File: config.mk
export PLATFORM = ihp-sg13g2
export DESIGN_NAME = uart_byte_rx_flat
export DESIGN_NICKNAME = d
export VERILOG_FILES = /design/src/rtl/uart_byte_rx_if.sv /design/src/rtl/uart_byte_rx.sv /design/src/flat_wrapper.sv
export SDC_FILE = /design/constraint.sdc
export NUM_CORES = 1
export LEC_CHECK = 0
export BUFFER_PORTS_ARGS = -buffer_cell sg13g2_buf_2
export CAP_MARGIN = 5
export CORE_ASPECT_RATIO = 0.75
export CORE_UTILIZATION = 53
export CTS_BUF_LIST = sg13g2_buf_16
export CTS_CLUSTER_SIZE = 6
export DETAILED_ROUTE_END_ITERATION = 7
export GPL_ROUTABILITY_DRIVEN = 0
export PLACE_DENSITY = 0.77
export SLEW_MARGIN = 20
export SYNTH_ARGS = -nofsm -noshare
export SYNTH_HDL_FRONTEND = slang
export SYNTH_SLANG_ARGS = --single-unit
File: constraint.sdc
create_clock -name clk -period 1.5 [get_ports clk]
set_input_delay 0.3 -clock clk [delete_from_list [all_inputs] [get_ports clk]]
set_output_delay 0.3 -clock clk [all_outputs]
set_load 0.005 [all_outputs]
File: src/rtl/uart_byte_rx_if.sv
// UART byte receiver port bundle.
// The line side and the byte/strobe side share one interface.
interface uart_byte_rx_if;
  logic       uart_rx;
  logic [2:0] baud_set;
  logic [7:0] data;
  logic       rx_done;
  logic       frame_err;
  logic       uart_state;

  modport master (
    output uart_rx,
    output baud_set,
    input  data,
    input  rx_done,
    input  frame_err,
    input  uart_state
  );

  modport slave (
    input  uart_rx,
    input  baud_set,
    output data,
    output rx_done,
    output frame_err,
    output uart_state
  );
endinterface

File: src/rtl/uart_byte_rx.sv
// 8N1 UART byte receiver, 16x oversampled, 3-sample majority vote.
// Pairs with the UART byte transmitter; same baud_set encoding.
module uart_byte_rx #(
  parameter int   SYNC_STAGES = 2,
  parameter logic START_BIT   = 1'b0,
  parameter logic STOP_BIT    = 1'b1
) (
  input  logic          clk,
  input  logic          rstn,
  uart_byte_rx_if.slave rx
);

  typedef enum logic [1:0] {
    IDLE,
    START,
    DATA,
    STOP
  } state_t;

  state_t state;

  logic [SYNC_STAGES-1:0] sync_q;
  logic       rx_prev;
  logic       synced;
  logic       fall;

  logic [8:0] div_sel;
  logic [8:0] div_q;
  logic [8:0] presc;
  logic       tick;
  logic [3:0] tick_idx;
  logic [2:0] bit_idx;

  logic       s7;
  logic       s8;
  logic       maj;
  logic       mid;
  logic       last;

  logic [7:0] shreg;
  logic [7:0] data_q;
  logic       done_q;
  logic       ferr_q;
  logic       busy_q;

  assign synced = sync_q[SYNC_STAGES-1];
  assign fall   = rx_prev & ~synced;

  assign tick = (state != IDLE) && (presc == div_q);
  assign mid  = tick && (tick_idx == 4'd9);
  assign last = tick && (tick_idx == 4'd15);

  // third sample is the live line on the tick-9 cycle
  assign maj = (s7 & s8) | (s7 & synced) | (s8 & synced);

  assign rx.data       = data_q;
  assign rx.rx_done    = done_q;
  assign rx.frame_err  = ferr_q;
  assign rx.uart_state = busy_q;

  always_comb begin
    div_sel = 9'd325;
    unique case (rx.baud_set)
      3'd0:    div_sel = 9'd325;
      3'd1:    div_sel = 9'd162;
      3'd2:    div_sel = 9'd80;
      3'd3:    div_sel = 9'd53;
      3'd4:    div_sel = 9'd26;
      default: div_sel = 9'd325;
    endcase
  end

  always_ff @(posedge clk or negedge rstn) begin
    if (!rstn) begin
      sync_q  <= '1;
      rx_prev <= 1'b1;
    end else begin
      sync_q  <= {sync_q[SYNC_STAGES-2:0], rx.uart_rx};
      rx_prev <= synced;
    end
  end

  always_ff @(posedge clk or negedge rstn) begin
    if (!rstn) begin
      state    <= IDLE;
      div_q    <= '0;
      presc    <= '0;
      tick_idx <= '0;
      bit_idx  <= '0;
      s7       <= 1'b0;
      s8       <= 1'b0;
      shreg    <= '0;
      data_q   <= '0;
      done_q   <= 1'b0;
      ferr_q   <= 1'b0;
      busy_q   <= 1'b0;
    end else begin
      done_q <= 1'b0;
      ferr_q <= 1'b0;

      if (state != IDLE) begin
        presc <= tick ? '0 : presc + 9'd1;
      end

      if (tick) begin
        tick_idx <= tick_idx + 4'd1;
        if (tick_idx == 4'd7) s7 <= synced;
        if (tick_idx == 4'd8) s8 <= synced;
      end

      case (state)
        IDLE: begin
          if (fall) begin
            state    <= START;
            busy_q   <= 1'b1;
            div_q    <= div_sel;
            presc    <= '0;
            tick_idx <= '0;
            bit_idx  <= '0;
          end
        end

        START: begin
          if (mid && (maj != START_BIT)) begin
            state  <= IDLE;
            busy_q <= 1'b0;
          end else if (last) begin
            state <= DATA;
          end
        end

        DATA: begin
          if (mid) begin
            shreg <= {maj, shreg[7:1]};
          end
          if (last) begin
            bit_idx <= bit_idx + 3'd1;
            if (bit_idx == 3'd7) state <= STOP;
          end
        end

        STOP: begin
          // return early so a back-to-back start edge is not missed
          if (mid) begin
            state  <= IDLE;
            busy_q <= 1'b0;
            if (maj == STOP_BIT) begin
              data_q <= shreg;
              done_q <= 1'b1;
            end else begin
              ferr_q <= 1'b1;
            end
          end
        end

        default: begin
          state  <= IDLE;
          busy_q <= 1'b0;
        end
      endcase
    end
  end

endmodule

File: src/flat_wrapper.sv
// flat-port wrapper written by rule: the top's interface ports become plain ports
module uart_byte_rx_flat 
#(
  parameter int   SYNC_STAGES = 2,
  parameter logic START_BIT   = 1'b0,
  parameter logic STOP_BIT    = 1'b1
)
  (clk, rstn, rx_uart_rx, rx_baud_set, rx_data, rx_rx_done, rx_frame_err, rx_uart_state);
  uart_byte_rx_if rx_i ();
  input  logic clk;
  input  logic rstn;
  input wire logic [$bits(rx_i.uart_rx)-1:0] rx_uart_rx;
  input wire logic [$bits(rx_i.baud_set)-1:0] rx_baud_set;
  output wire logic [$bits(rx_i.data)-1:0] rx_data;
  output wire logic [$bits(rx_i.rx_done)-1:0] rx_rx_done;
  output wire logic [$bits(rx_i.frame_err)-1:0] rx_frame_err;
  output wire logic [$bits(rx_i.uart_state)-1:0] rx_uart_state;
  assign rx_i.uart_rx = rx_uart_rx;
  assign rx_i.baud_set = rx_baud_set;
  assign rx_data = rx_i.data;
  assign rx_rx_done = rx_i.rx_done;
  assign rx_frame_err = rx_i.frame_err;
  assign rx_uart_state = rx_i.uart_state;
  uart_byte_rx #(.SYNC_STAGES(SYNC_STAGES), .START_BIT(START_BIT), .STOP_BIT(STOP_BIT)) u_core (.clk(clk), .rstn(rstn), .rx(rx_i));
endmodule
==> summary.md, run 1 <==
| Metric | Value |
|---|---|
| Status | complete, no violations |
| Core footprint | 0.00795 sq mm |
| Initial Util | 0.560 |
| Row count | 20 |
| First-pass GRT wire length | 11.3 mm |
| Worst hold slack | 0.193 ns |
| Nets | 296 |
| RSZ-0062 raised after global routing | no |
| Final TNS setup | 0 ns |
| Sw Ratio | 0.185 |
| CP max FO | 8 |
| Final Critical Period | 1.41 ns |
| Initial antenna violation count | 0 |
| Clk pin slew, worst setup/hold paths | 0.02 ns |
| Top Family by Delay on Critical Path | simple AND/OR/NAND/NOR gates |
| First drt pass iteration count | 4 |
| Hold Crit Start | u_core.sync_q[0] |
| PD cells | 717 mW/mm^2 |
| Clock Path Buffers | 2 |
| FMAX | 710 MHz |
| H-tree level count | 3 |
| Yosys warnings | 1 |
| LEAKAGE | 210 nW |
| Post-Syn Area | 0.00445 sq mm |
| Post-route clock period utilization | 0.939 |
| Syn nets | 250 |
| CP cell instances | or3_1 -> a221oi_1 -> nand4_1 -> buf_1 -> nor2_2 -> buf_4 -> mux2_1 |
| Final Non-Filler Cells | 294 |
| Final Max Tran Viols | 0 |
| Slew @ Worst Pin | 0.290 ns |
| Die Span X | 141 microns |
| Placed Area | 0.00468 sq mm |
| Maxcap violations | 0 |
| Worst reg2reg path startpoint | u_core.presc[2] |
| Setup crit start kind | flip-flop |
| Via density per instance | 6.55 |
| Vias | 1926 |
| Worst reg2reg path endpoint | u_core.rx.data[2] |
| Final routed DRC violation total | 0 |
| Vias in the first global route | 1932 |
| Routed WL | 7.02 mm |
| Peak VDD IR | 10.9 mV |
| Post-Synthesis Cells | 244 |
| Tap Cells | 0 |
| Critical Path RT | 1.54 ns |
| Drt first-iter violations | 104 |
| Placed cells | 275 |
| Worst Path Arrival | 1.45 ns |
| Fraction of layout cells with a size suffix above 1 | 0.122 |
| All-layer global routing usage | 0.0638 |
| Antenna viol nets, final | 0 |
| Clk pwr share | 0.345 |
| Area Overhead vs Synth | 15.8% |
| Final Hold Viols | 0 |
| HPWL after DPL | 5.33 mm |
| Root Buffer | buf_16 |
| Hold path depth | 0 |
| Comb power frac | 0.095 |
| Die area | 0.0161 sq mm |
| Inserted Diodes | 0 |
| Sequential fraction of the synthesis area | 0.551 |
| Total congestion overflow | 0 |
| Yosys cell types | 31 |
| Setup crit end kind | flip-flop |
| Final Skew | 0.00259 ns |
| CP Class | reg2reg |
| Final instance area | 0.00515 sq mm |
| Pin count of the biggest net entering global routing | 9 |
| Slowest CP cell | a221oi_1 |
| Clock latency on the worst-skew pair | 0.16 ns |
| Seq cells post-synth | 50 |
| Int Power | 3.01 mW |
| Worst hold path type | reg2reg |
| R2R Setup Slk | 0.09 ns |
| IO buf count | 16 |
| Worst rel slew slack | 0.884 |
| CTS Buf Count | 9 |
| Total power draw | 3.69 mW |
| Worst Hold Endpoint | u_core.sync_q[1] |
| Switching Power | 0.684 mW |
| Clock sinks | 50 |
| Worst path bufs/invs | 2 |
| Worst Setup SP | u_core.presc[2] |
| Avg Inst Size Synth | 18.2 sq um |
| CTS tree | built |
| Post-DR wirelength/cell | 23.9 microns |
| R2R cell count | 7 |
| Final-report setup violation count | 0 |
| Number of max-fanout violations in the final report | 0 |
| IO Pins | 17 |
| Worst stage delay on the critical path | 0.24 ns |
| Die Height | 114 microns |
| Reg power frac | 0.561 |
## worst max path at each step
stage | to | cells after the start
3_5_place_dp | u_core.tick_idx[2] | 7
4_1_cts | u_core.tick_idx[2] | 7
6_report | u_core.rx.data[2] | 7
5_1_grt | u_core.shreg[2] | 7
2_1_floorplan | u_core.shreg[7] | 7
3_3_place_gp | u_core.tick_idx[2] | 7
## cell type report
cell class	instances	area [sq um]
inverters	11	59.9
repair buffers	46	383
clock buffers	9	408
multi-input cells	172	1820
fillers	378	2800
flip-flops and latches	50	2450
clock inverters	6	32.7
## routing by layer
layer   vias up  routed length, microns  GRT usage
Metal1      990                       -          -
Metal2      887                    3470      0.153
Metal3       49                    3330      0.108
Metal4        0                     211          0
Metal5        -                       0          0
## through the flow
stage,util,setup WS [ns]
2_1_floorplan,-,0.0842
4_1_cts,0.644,0.0761
3_5_place_dp,0.588,0.0762
6_report,0.648,0.0915
5_1_grt,0.648,0.0167
3_3_place_gp,0.588,0.158
## cells in the final DEF (no fill, tap or decap)
cell	instances
buf_2	23
buf_4	1
buf_1	22
buf_16	9
nor3_1	9
nor4_1	3
inv_1	17
nor2b_1	3
and2_1	6
xor2_1	7
o21ai_1	14
nor2_1	12
dfrbpq_1	50
a21oi_1	7
nor2_2	2
a221oi_1	2
nand3b_1	1
a22oi_1	2
a21o_1	4
and3_1	1
nand3_1	22
nand4_1	11
nand2b_1	4
and4_1	2
or4_1	2
nand2_1	29
or2_1	3
mux2_1	19
xnor2_1	2
nor3_2	1
or3_1	4
## power by group through the flow
stage	Clock (mW)	Sequential (mW)	Combinational [mW]
after floorplan	0	2.06	0.259
after global placement	0	2.08	0.330
after detailed placement	0	2.08	0.338
after CTS	1.29	2.07	0.340
after global routing	1.35	2.08	0.387
final	1.27	2.07	0.349
## logic make-up after synthesis
family | count (synthesis) | share of synthesized area
DFF | 50 | 0.551
buffers and inverters | 22 | 0.0408
xor gates and xnor gates | 9 | 0.0294
AOI/OAI and AO/OA | 29 | 0.0657
and+or+nand+nor | 115 | 0.236
muxes | 19 | 0.0775
## worst register-to-register path, stage by stage (launching register included)
cell	delay (ns)
dfrbpq_1	0.22
or3_1	0.19
a221oi_1	0.24
nand4_1	0.15
buf_1	0.12
nor2_2	0.06
buf_4	0.14
mux2_1	0.17
## cells in the mapped netlist
cell | number | area, sq um
or3_1 | 4 | 50.8
a22oi_1 | 2 | 21.7
nand2b_1 | 4 | 36.3
a21o_1 | 4 | 50.8
nor2b_1 | 3 | 27.2
nor3_1 | 9 | 81.6
buf_1 | 7 | 50.8
a21oi_1 | 7 | 63.5
dfrbpq_1 | 50 | 2450
mux2_1 | 19 | 345
nor2_1 | 12 | 87.1
xnor2_1 | 2 | 29.0
nand3_1 | 22 | 200
or4_1 | 2 | 29.0
buf_4 | 1 | 14.5
or2_1 | 3 | 27.2
nand3b_1 | 1 | 12.7
and3_1 | 1 | 12.7
and2_1 | 6 | 54.4
o21ai_1 | 14 | 127
a221oi_1 | 2 | 29.0
nor2_2 | 2 | 21.8
nor3_2 | 1 | 16.3
and4_1 | 2 | 29.0
nand4_1 | 11 | 120
inv_1 | 11 | 59.9
buf_2 | 1 | 9.07
nor4_1 | 3 | 32.7
buf_8 | 2 | 47.2
xor2_1 | 7 | 102
nand2_1 | 29 | 210
## sequential cells by signal (all words and copies together), names as in the netlist
signal and count:
u_core.bit_idx 3, u_core.div_q 8, u_core.presc 9, u_core.rx.data 8, u_core.rx.frame_err 1, u_core.rx.rx_done 1
u_core.rx.uart_state 1, u_core.rx_prev 1, u_core.s7 1, u_core.s8 1, u_core.shreg 8, u_core.state 2
u_core.sync_q 2, u_core.tick_idx 4
## what timing repair did
item,CTS,global route
gates resized for setup,0,1
setup buffers,0,4
setup endpoints to repair,0,19
hold buffers,0,0
(Power assumes the default switching activity.)
==> run 2, diff against run 1 <==
--- a/config.mk
+++ b/config.mk
@@ -6,8 +6,8 @@
 export NUM_CORES = 1
 export LEC_CHECK = 0
 export BUFFER_PORTS_ARGS = -buffer_cell sg13g2_buf_2
-export CAP_MARGIN = 5
-export CORE_ASPECT_RATIO = 0.75
+export CAP_MARGIN = 0
+export CORE_ASPECT_RATIO = 0.8
 export CORE_UTILIZATION = 53
 export CTS_BUF_LIST = sg13g2_buf_16
 export CTS_CLUSTER_SIZE = 6
==> summary.md, run 2 (synthesis results as in run 1) <==
| Metric | Value |
|---|---|
| Status | complete, no violations (unchanged) |
| Clock sinks | 50 (unchanged) |
| Final Non-Filler Cells | 296 (was 294) |
| Comb power frac | 0.098 (was 0.095) |
| CTS Buf Count | 9 (unchanged) |
| Worst hold path type | reg2reg (unchanged) |
| HPWL after DPL | 5.03 mm (was 5.33 mm) |
| Peak VDD IR | 7.02 mV (was 10.9 mV) |
| LEAKAGE | 213 nW (was 210 nW) |
| Post-route clock period utilization | 0.974 (was 0.939) |
| Worst rel slew slack | 0.876 (was 0.884) |
| All-layer global routing usage | 0.0604 (was 0.0638) |
| Largest register by flop count | u_core.presc (unchanged) |
| Slew @ Worst Pin | 0.310 ns (was 0.290 ns) |
| Final-report setup violation count | 0 (unchanged) |
| Antenna viol nets, final | 0 (unchanged) |
| Post-route setup slack | 0.0388 ns (was 0.0915 ns) |
| Tap Cells | 0 (unchanged) |
| CP cell instances | or3_1 -> a221oi_1 -> nand4_1 -> buf_2 -> buf_1 -> buf_1 -> or3_1 -> a21oi_1 (was or3_1 -> a221oi_1 -> nand4_1 -> buf_1 -> nor2_2 -> buf_4 -> mux2_1) |
| Die Span X | 137 microns (was 141 microns) |
| Worst hold slack | 0.193 ns (about the same) |
| Inserted Diodes | 0 (unchanged) |
| Clock latency on the worst-skew pair | 0.16 ns (about the same) |
| Final Skew | 0.00119 ns (was 0.00259 ns) |
| Initial antenna violation count | 0 (unchanged) |
| Via density per instance | 6.33 (was 6.55) |
| Final Hold Viols | 0 (unchanged) |
| H-tree level count | 3 (unchanged) |
| Final Critical Period | 1.46 ns (was 1.41 ns) |
| Final instance area | 0.00518 sq mm (was 0.00515 sq mm) |
| Number of max-fanout violations in the final report | 0 (unchanged) |
| R2R Setup Slk | 0.04 ns (was 0.09 ns) |
| Die Height | 117 microns (was 114 microns) |
| Slowest CP cell | dfrbpq_2 (was a221oi_1) |
| Pin count of the biggest net entering global routing | 9 (unchanged) |
| Worst Path Arrival | 1.49 ns (was 1.45 ns) |
| Placed cells | 276 (was 275) |
| CTS tree | built (unchanged) |
| Fraction of layout cells with a size suffix above 1 | 0.122 (about the same) |
| Worst stage delay on the critical path | 0.20 ns (was 0.24 ns) |
| Setup crit end kind | flip-flop (unchanged) |
| IO Pins | 17 (unchanged) |
| First drt pass iteration count | 4 (unchanged) |
| Switching Power | 0.680 mW (was 0.684 mW) |
| Nets | 298 (was 296) |
| Placed Area | 0.00468 sq mm (about the same) |
| IO buf count | 16 (unchanged) |
| Number of flip-flops in the largest register | 9 (unchanged) |
| Sw Ratio | 0.184 (was 0.185) |
| Post-CTS Hold Fix Bufs | 0 (unchanged) |
| Vias in the first global route | 1949 (was 1932) |
| Core footprint | 0.00808 sq mm (was 0.00795 sq mm) |
| Total congestion overflow | 0 (unchanged) |
| Drt first-iter violations | 125 (was 104) |
| CP max FO | 7 (was 8) |
| Final routed DRC violation total | 0 (unchanged) |
| Most frequent cells in the layout | 49 x dfrbpq_1, 29 x nand2_1, 27 x buf_1, 22 x nand3_1, 20 x buf_2 (was 50 x dfrbpq_1, 29 x nand2_1, 23 x buf_2, 22 x nand3_1, 22 x buf_1) |
| Clk pin slew, worst setup/hold paths | 0.02 ns (about the same) |
| PD cells | 714 mW/mm^2 (was 717 mW/mm^2) |
| Routed WL | 6.68 mm (was 7.02 mm) |
| Row count | 21 (was 20) |
| CP Class | reg2reg (unchanged) |
| Area Overhead vs Synth | 16.5% (was 15.8%) |
| Most common cell after layout, fill and taps aside | dfrbpq_1 (unchanged) |
| Vias | 1874 (was 1926) |
| Reg power frac | 0.560 (was 0.561) |
| Post-DR wirelength/cell | 22.6 microns (was 23.9 microns) |
| Die area | 0.0161 sq mm (about the same) |
| FMAX | 684 MHz (was 710 MHz) |
| Maxcap violations | 0 (unchanged) |
| Clk pwr share | 0.343 (was 0.345) |
| Root Buffer | buf_16 (unchanged) |
| First-pass GRT wire length | 11.3 mm (unchanged) |
| Int Power | 3.02 mW (was 3.01 mW) |
| Setup crit start kind | flip-flop (unchanged) |
| Clock Path Buffers | 2 (unchanged) |
| Critical Path RT | 1.53 ns (was 1.54 ns) |
| Final Max Tran Viols | 0 (unchanged) |
| Post-layout util | 0.642 (was 0.648) |
| Initial Util | 0.551 (was 0.560) |
| Dpl ws | 0.0631 ns (was 0.0762 ns) |
==> run 2: layer usage <==
layer	part of all wire	wire, microns	track usage	vias up
Metal1	-	-	-	997
Metal2	0.51	3390	0.147	840
Metal5	0	0	0	-
Metal4	0.029	197	0	0
Metal3	0.46	3100	0.101	37
==> run 2: repair_timing <==
item                       4_1_cts  5_1_grt
setup buffers                    0        5
resized for setup                0        3
setup endpoints to repair        0       25
==> run 2: metrics by stage <==
step / setup TNS [ns] / total power, mW
finish: 0 / 3.70
global route: -0.0536 / 3.83
CTS: 0 / 3.69
detailed placement: 0 / 2.42
global placement: 0 / 2.40
floorplan: 0 / 2.32
==> run 2: power groups by stage <==
stage          Combinational [mW]  Sequential [mW]  Clock [mW]
2_1_floorplan               0.259             2.06           0
3_3_place_gp                0.324             2.08           0
3_5_place_dp                0.337             2.08           0
4_1_cts                     0.338             2.07        1.29
5_1_grt                     0.411             2.09        1.34
6_report                    0.361             2.07        1.27
==> run 2: layout make-up <==
type	instances	area, sq um
clock buffer	9	408
multi-input combinational	172	1840
inverter	11	59.9
fill	392	2900
timing repair buffer	48	392
sequential	50	2450
clock inverter	6	32.7
==> run 2: worst paths after layout <==
path,endpoint,depth (start not counted),from
max in group asynchronous,u_core.rx.data[0],3,rstn
hold / removal,u_core.sync_q[1],0,u_core.sync_q[0]
setup / recovery,u_core.tick_idx[2],8,u_core.presc[2]
min in group asynchronous,u_core.state[1],1,rstn
setup reg to reg,u_core.tick_idx[2],8,u_core.presc[2]
hold reg to reg,u_core.sync_q[1],0,u_core.sync_q[0]
==> run 2: worst max-delay path: cells and delay by family (launching register included) <==
family | cells | cell delay [ns]
AOI/OAI and AO/OA | 2 | 0.27
buffers and inverters | 3 | 0.36
DFF | 1 | 0.20
and+or+nand+nor | 3 | 0.49
==> run 3, diff against run 2 <==
--- a/config.mk
+++ b/config.mk
@@ -13,7 +13,9 @@
 export CTS_CLUSTER_SIZE = 6
 export DETAILED_ROUTE_END_ITERATION = 7
 export GPL_ROUTABILITY_DRIVEN = 0
+export MAX_ROUTING_LAYER = Metal4
 export PLACE_DENSITY = 0.77
+export REMOVE_ABC_BUFFERS = 1
 export SLEW_MARGIN = 20
 export SYNTH_ARGS = -nofsm -noshare
 export SYNTH_HDL_FRONTEND = slang
==> summary.md, run 3 (synthesis results as in run 1) <==
| Metric | Value |
|---|---|
| Status | complete, no violations (unchanged) |
| LEAKAGE | 217 nW (was 213 nW) |
| Comb power frac | 0.098 (about the same) |
| Most common cell after layout, fill and taps aside | dfrbpq_1 (unchanged) |
| Post-route clock period utilization | 0.945 (was 0.974) |
| Switching Power | 0.698 mW (was 0.680 mW) |
| First-pass GRT wire length | 11.8 mm (was 11.3 mm) |
| CTS Buf Count | 9 (unchanged) |
| Area of the multi-input gates | 0.00184 sq mm (unchanged) |
| Clock sinks | 50 (unchanged) |
| Final TNS setup | 0 ns (unchanged) |
| Top routing layer used | Metal4 (unchanged) |
| Final-report setup violation count | 0 (unchanged) |
| Setup crit start kind | flip-flop (unchanged) |
| Worst Setup SP | u_core.presc[2] (unchanged) |
| IO Pins | 17 (unchanged) |
| Antenna viol nets, final | 0 (unchanged) |
| Sequential cell area | 0.00245 sq mm (about the same) |
| Peak VDD IR | 13.4 mV (was 7.02 mV) |
| Worst hold path type | reg2reg (unchanged) |
| Clock Path Buffers | 2 (unchanged) |
| Core footprint | 0.00808 sq mm (unchanged) |
| Maxcap violations | 0 (unchanged) |
| Final Non-Filler Cells | 293 (was 296) |
| Wire length on Metal3 | 3.21 mm (was 3.10 mm) |
| IO buf count | 16 (unchanged) |
| Final Critical Period | 1.42 ns (was 1.46 ns) |
| Final Skew | 0.00261 ns (was 0.00119 ns) |
| Number of flip-flops in the largest register | 9 (unchanged) |
| Setup crit end kind | flip-flop (unchanged) |
| Reg power frac | 0.558 (was 0.560) |
| Final Max Tran Viols | 0 (unchanged) |
| Via density per instance | 6.48 (was 6.33) |
| Clock latency on the worst-skew pair | 0.16 ns (about the same) |
| FMAX | 706 MHz (was 684 MHz) |
| Worst reg2reg path startpoint | u_core.presc[2] (unchanged) |
| PD cells | 719 mW/mm^2 (was 714 mW/mm^2) |
| Worst rel slew slack | 0.895 (was 0.876) |
| Clk pwr share | 0.345 (was 0.343) |
| Row count | 21 (unchanged) |
| CTS tree | built (unchanged) |
| Post-layout util | 0.639 (was 0.642) |
| Total congestion overflow | 0 (unchanged) |
| Inserted Diodes | 0 (unchanged) |
| Routed WL | 7.42 mm (was 6.68 mm) |
| First drt pass iteration count | 4 (unchanged) |
| Final Hold Viols | 0 (unchanged) |
| Vias in the first global route | 1900 (was 1949) |
| Die Height | 117 microns (unchanged) |
| Most frequent cells in the layout | 50 x dfrbpq_1, 29 x nand2_1, 24 x buf_2, 22 x nand3_1, 20 x buf_1 (was 49 x dfrbpq_1, 29 x nand2_1, 27 x buf_1, 22 x nand3_1, 20 x buf_2) |
| RSZ-0062 raised after global routing | no |
| H-tree level count | 3 (unchanged) |
| Int Power | 3.02 mW (about the same) |
| Die area | 0.0161 sq mm (unchanged) |
| Vias | 1898 (was 1874) |
| Fillers | 387 (was 392) |
| Sw Ratio | 0.188 (was 0.184) |
| All-layer global routing usage | 0.0910 (was 0.0604) |
| CP Class | reg2reg (unchanged) |
| Tap Cells | 0 (unchanged) |
| Die Span X | 137 microns (unchanged) |
| Initial Util | 0.551 (unchanged) |
| Hold Crit Start | u_core.sync_q[0] (unchanged) |
| Metal4 wire length | 272 microns (was 197 microns) |
| Largest register by flop count | u_core.presc (unchanged) |
| Wl on Metal2 | 3.94 mm (was 3.39 mm) |
| Placed cells | 275 (was 276) |
| Post-CTS Hold Fix Bufs | 0 (unchanged) |
| Number of max-fanout violations in the final report | 0 (unchanged) |
| Root Buffer | buf_16 (unchanged) |
| Clk pin slew, worst setup/hold paths | 0.02 ns (about the same) |
| Nets | 295 (was 298) |
| Post-DR wirelength/cell | 25.3 microns (was 22.6 microns) |
| Final routed DRC violation total | 0 (unchanged) |
| Fraction of layout cells with a size suffix above 1 | 0.133 (was 0.122) |
| Pin count of the biggest net entering global routing | 9 (unchanged) |
| Worst Path Arrival | 1.46 ns (was 1.49 ns) |
| HPWL after DPL | 5.29 mm (was 5.03 mm) |
| Slew @ Worst Pin | 0.265 ns (was 0.310 ns) |
| CP max FO | 8 (was 7) |
| Critical Path RT | 1.54 ns (was 1.53 ns) |
| Drt first-iter violations | 104 (was 125) |
| Initial antenna violation count | 0 (unchanged) |
| Area Overhead vs Synth | 16.2% (was 16.5%) |
[run 3: cell types whose count changed in the layout (fill, tap and decap cells not counted)]
cell / before / now
buf_1: 27 / 20
buf_2: 20 / 24
dfrbpq_1: 49 / 50
dfrbpq_2: 1 / 0
[run 3: layer usage]
layer   vias to the layer above  GRT usage
Metal2                      865      0.170
Metal4                        0    0.00117
Metal1                      988          -
Metal3                       45     0.0989
Metal5                        -          -
[run 3: layout make-up]
type                    instances  share of cell area
multi-input cells             172               0.356
clock inverters                 6             0.00632
clock buffers                   9              0.0790
inverters                      11              0.0116
repair buffers                 45              0.0731
flip-flops and latches         50               0.474
[run 3: per-stage QoR]
stage,total power [mW],worst slack (ns),cell area [sq um],hold WS (ns)
after global routing,3.83,0.00131,5170,0.207
after global placement,2.40,0.150,4680,0.190
after detailed placement,2.42,0.0689,4680,0.192
after CTS,3.70,0.0565,5120,0.198
after floorplan,2.29,-0.173,4330,0.184
final,3.71,0.0831,5170,0.195
[run 3: timing repair]
item / 4_1_cts / 5_1_grt
setup endpoints to repair: 0 / 15
gates resized for setup: 0 / 3
setup buffers: 0 / 3
[run 3: path summary, 6_finish.rpt]
kind	to	slack, ns	cells after the start
min	u_core.sync_q[1]	0.20	0
max reg2reg	u_core.rx.data[7]	0.08	8
max in group asynchronous	u_core.shreg[5]	0.72	3
min reg2reg	u_core.sync_q[1]	0.20	0
min in group asynchronous	u_core.div_q[5]	0.32	1
max	u_core.rx.data[7]	0.08	8
[run 3: worst max-delay path, stage by stage, from the launching register on]
cell and delay (ns):
dfrbpq_1 0.22, or3_1 0.18, a221oi_1 0.16, buf_2 0.13, nand4_1 0.11, buf_2 0.12
nor2_2 0.06, buf_4 0.15, mux2_1 0.18
[run 3: power groups by stage]
stage                     Sequential, mW  Combinational (mW)  Clock [mW]
after global placement              2.08               0.322           0
after detailed placement            2.08               0.333           0
after CTS                           2.07               0.336        1.29
after global routing                2.08               0.403        1.34
final                               2.07               0.363        1.28
after floorplan                     2.08               0.212           0
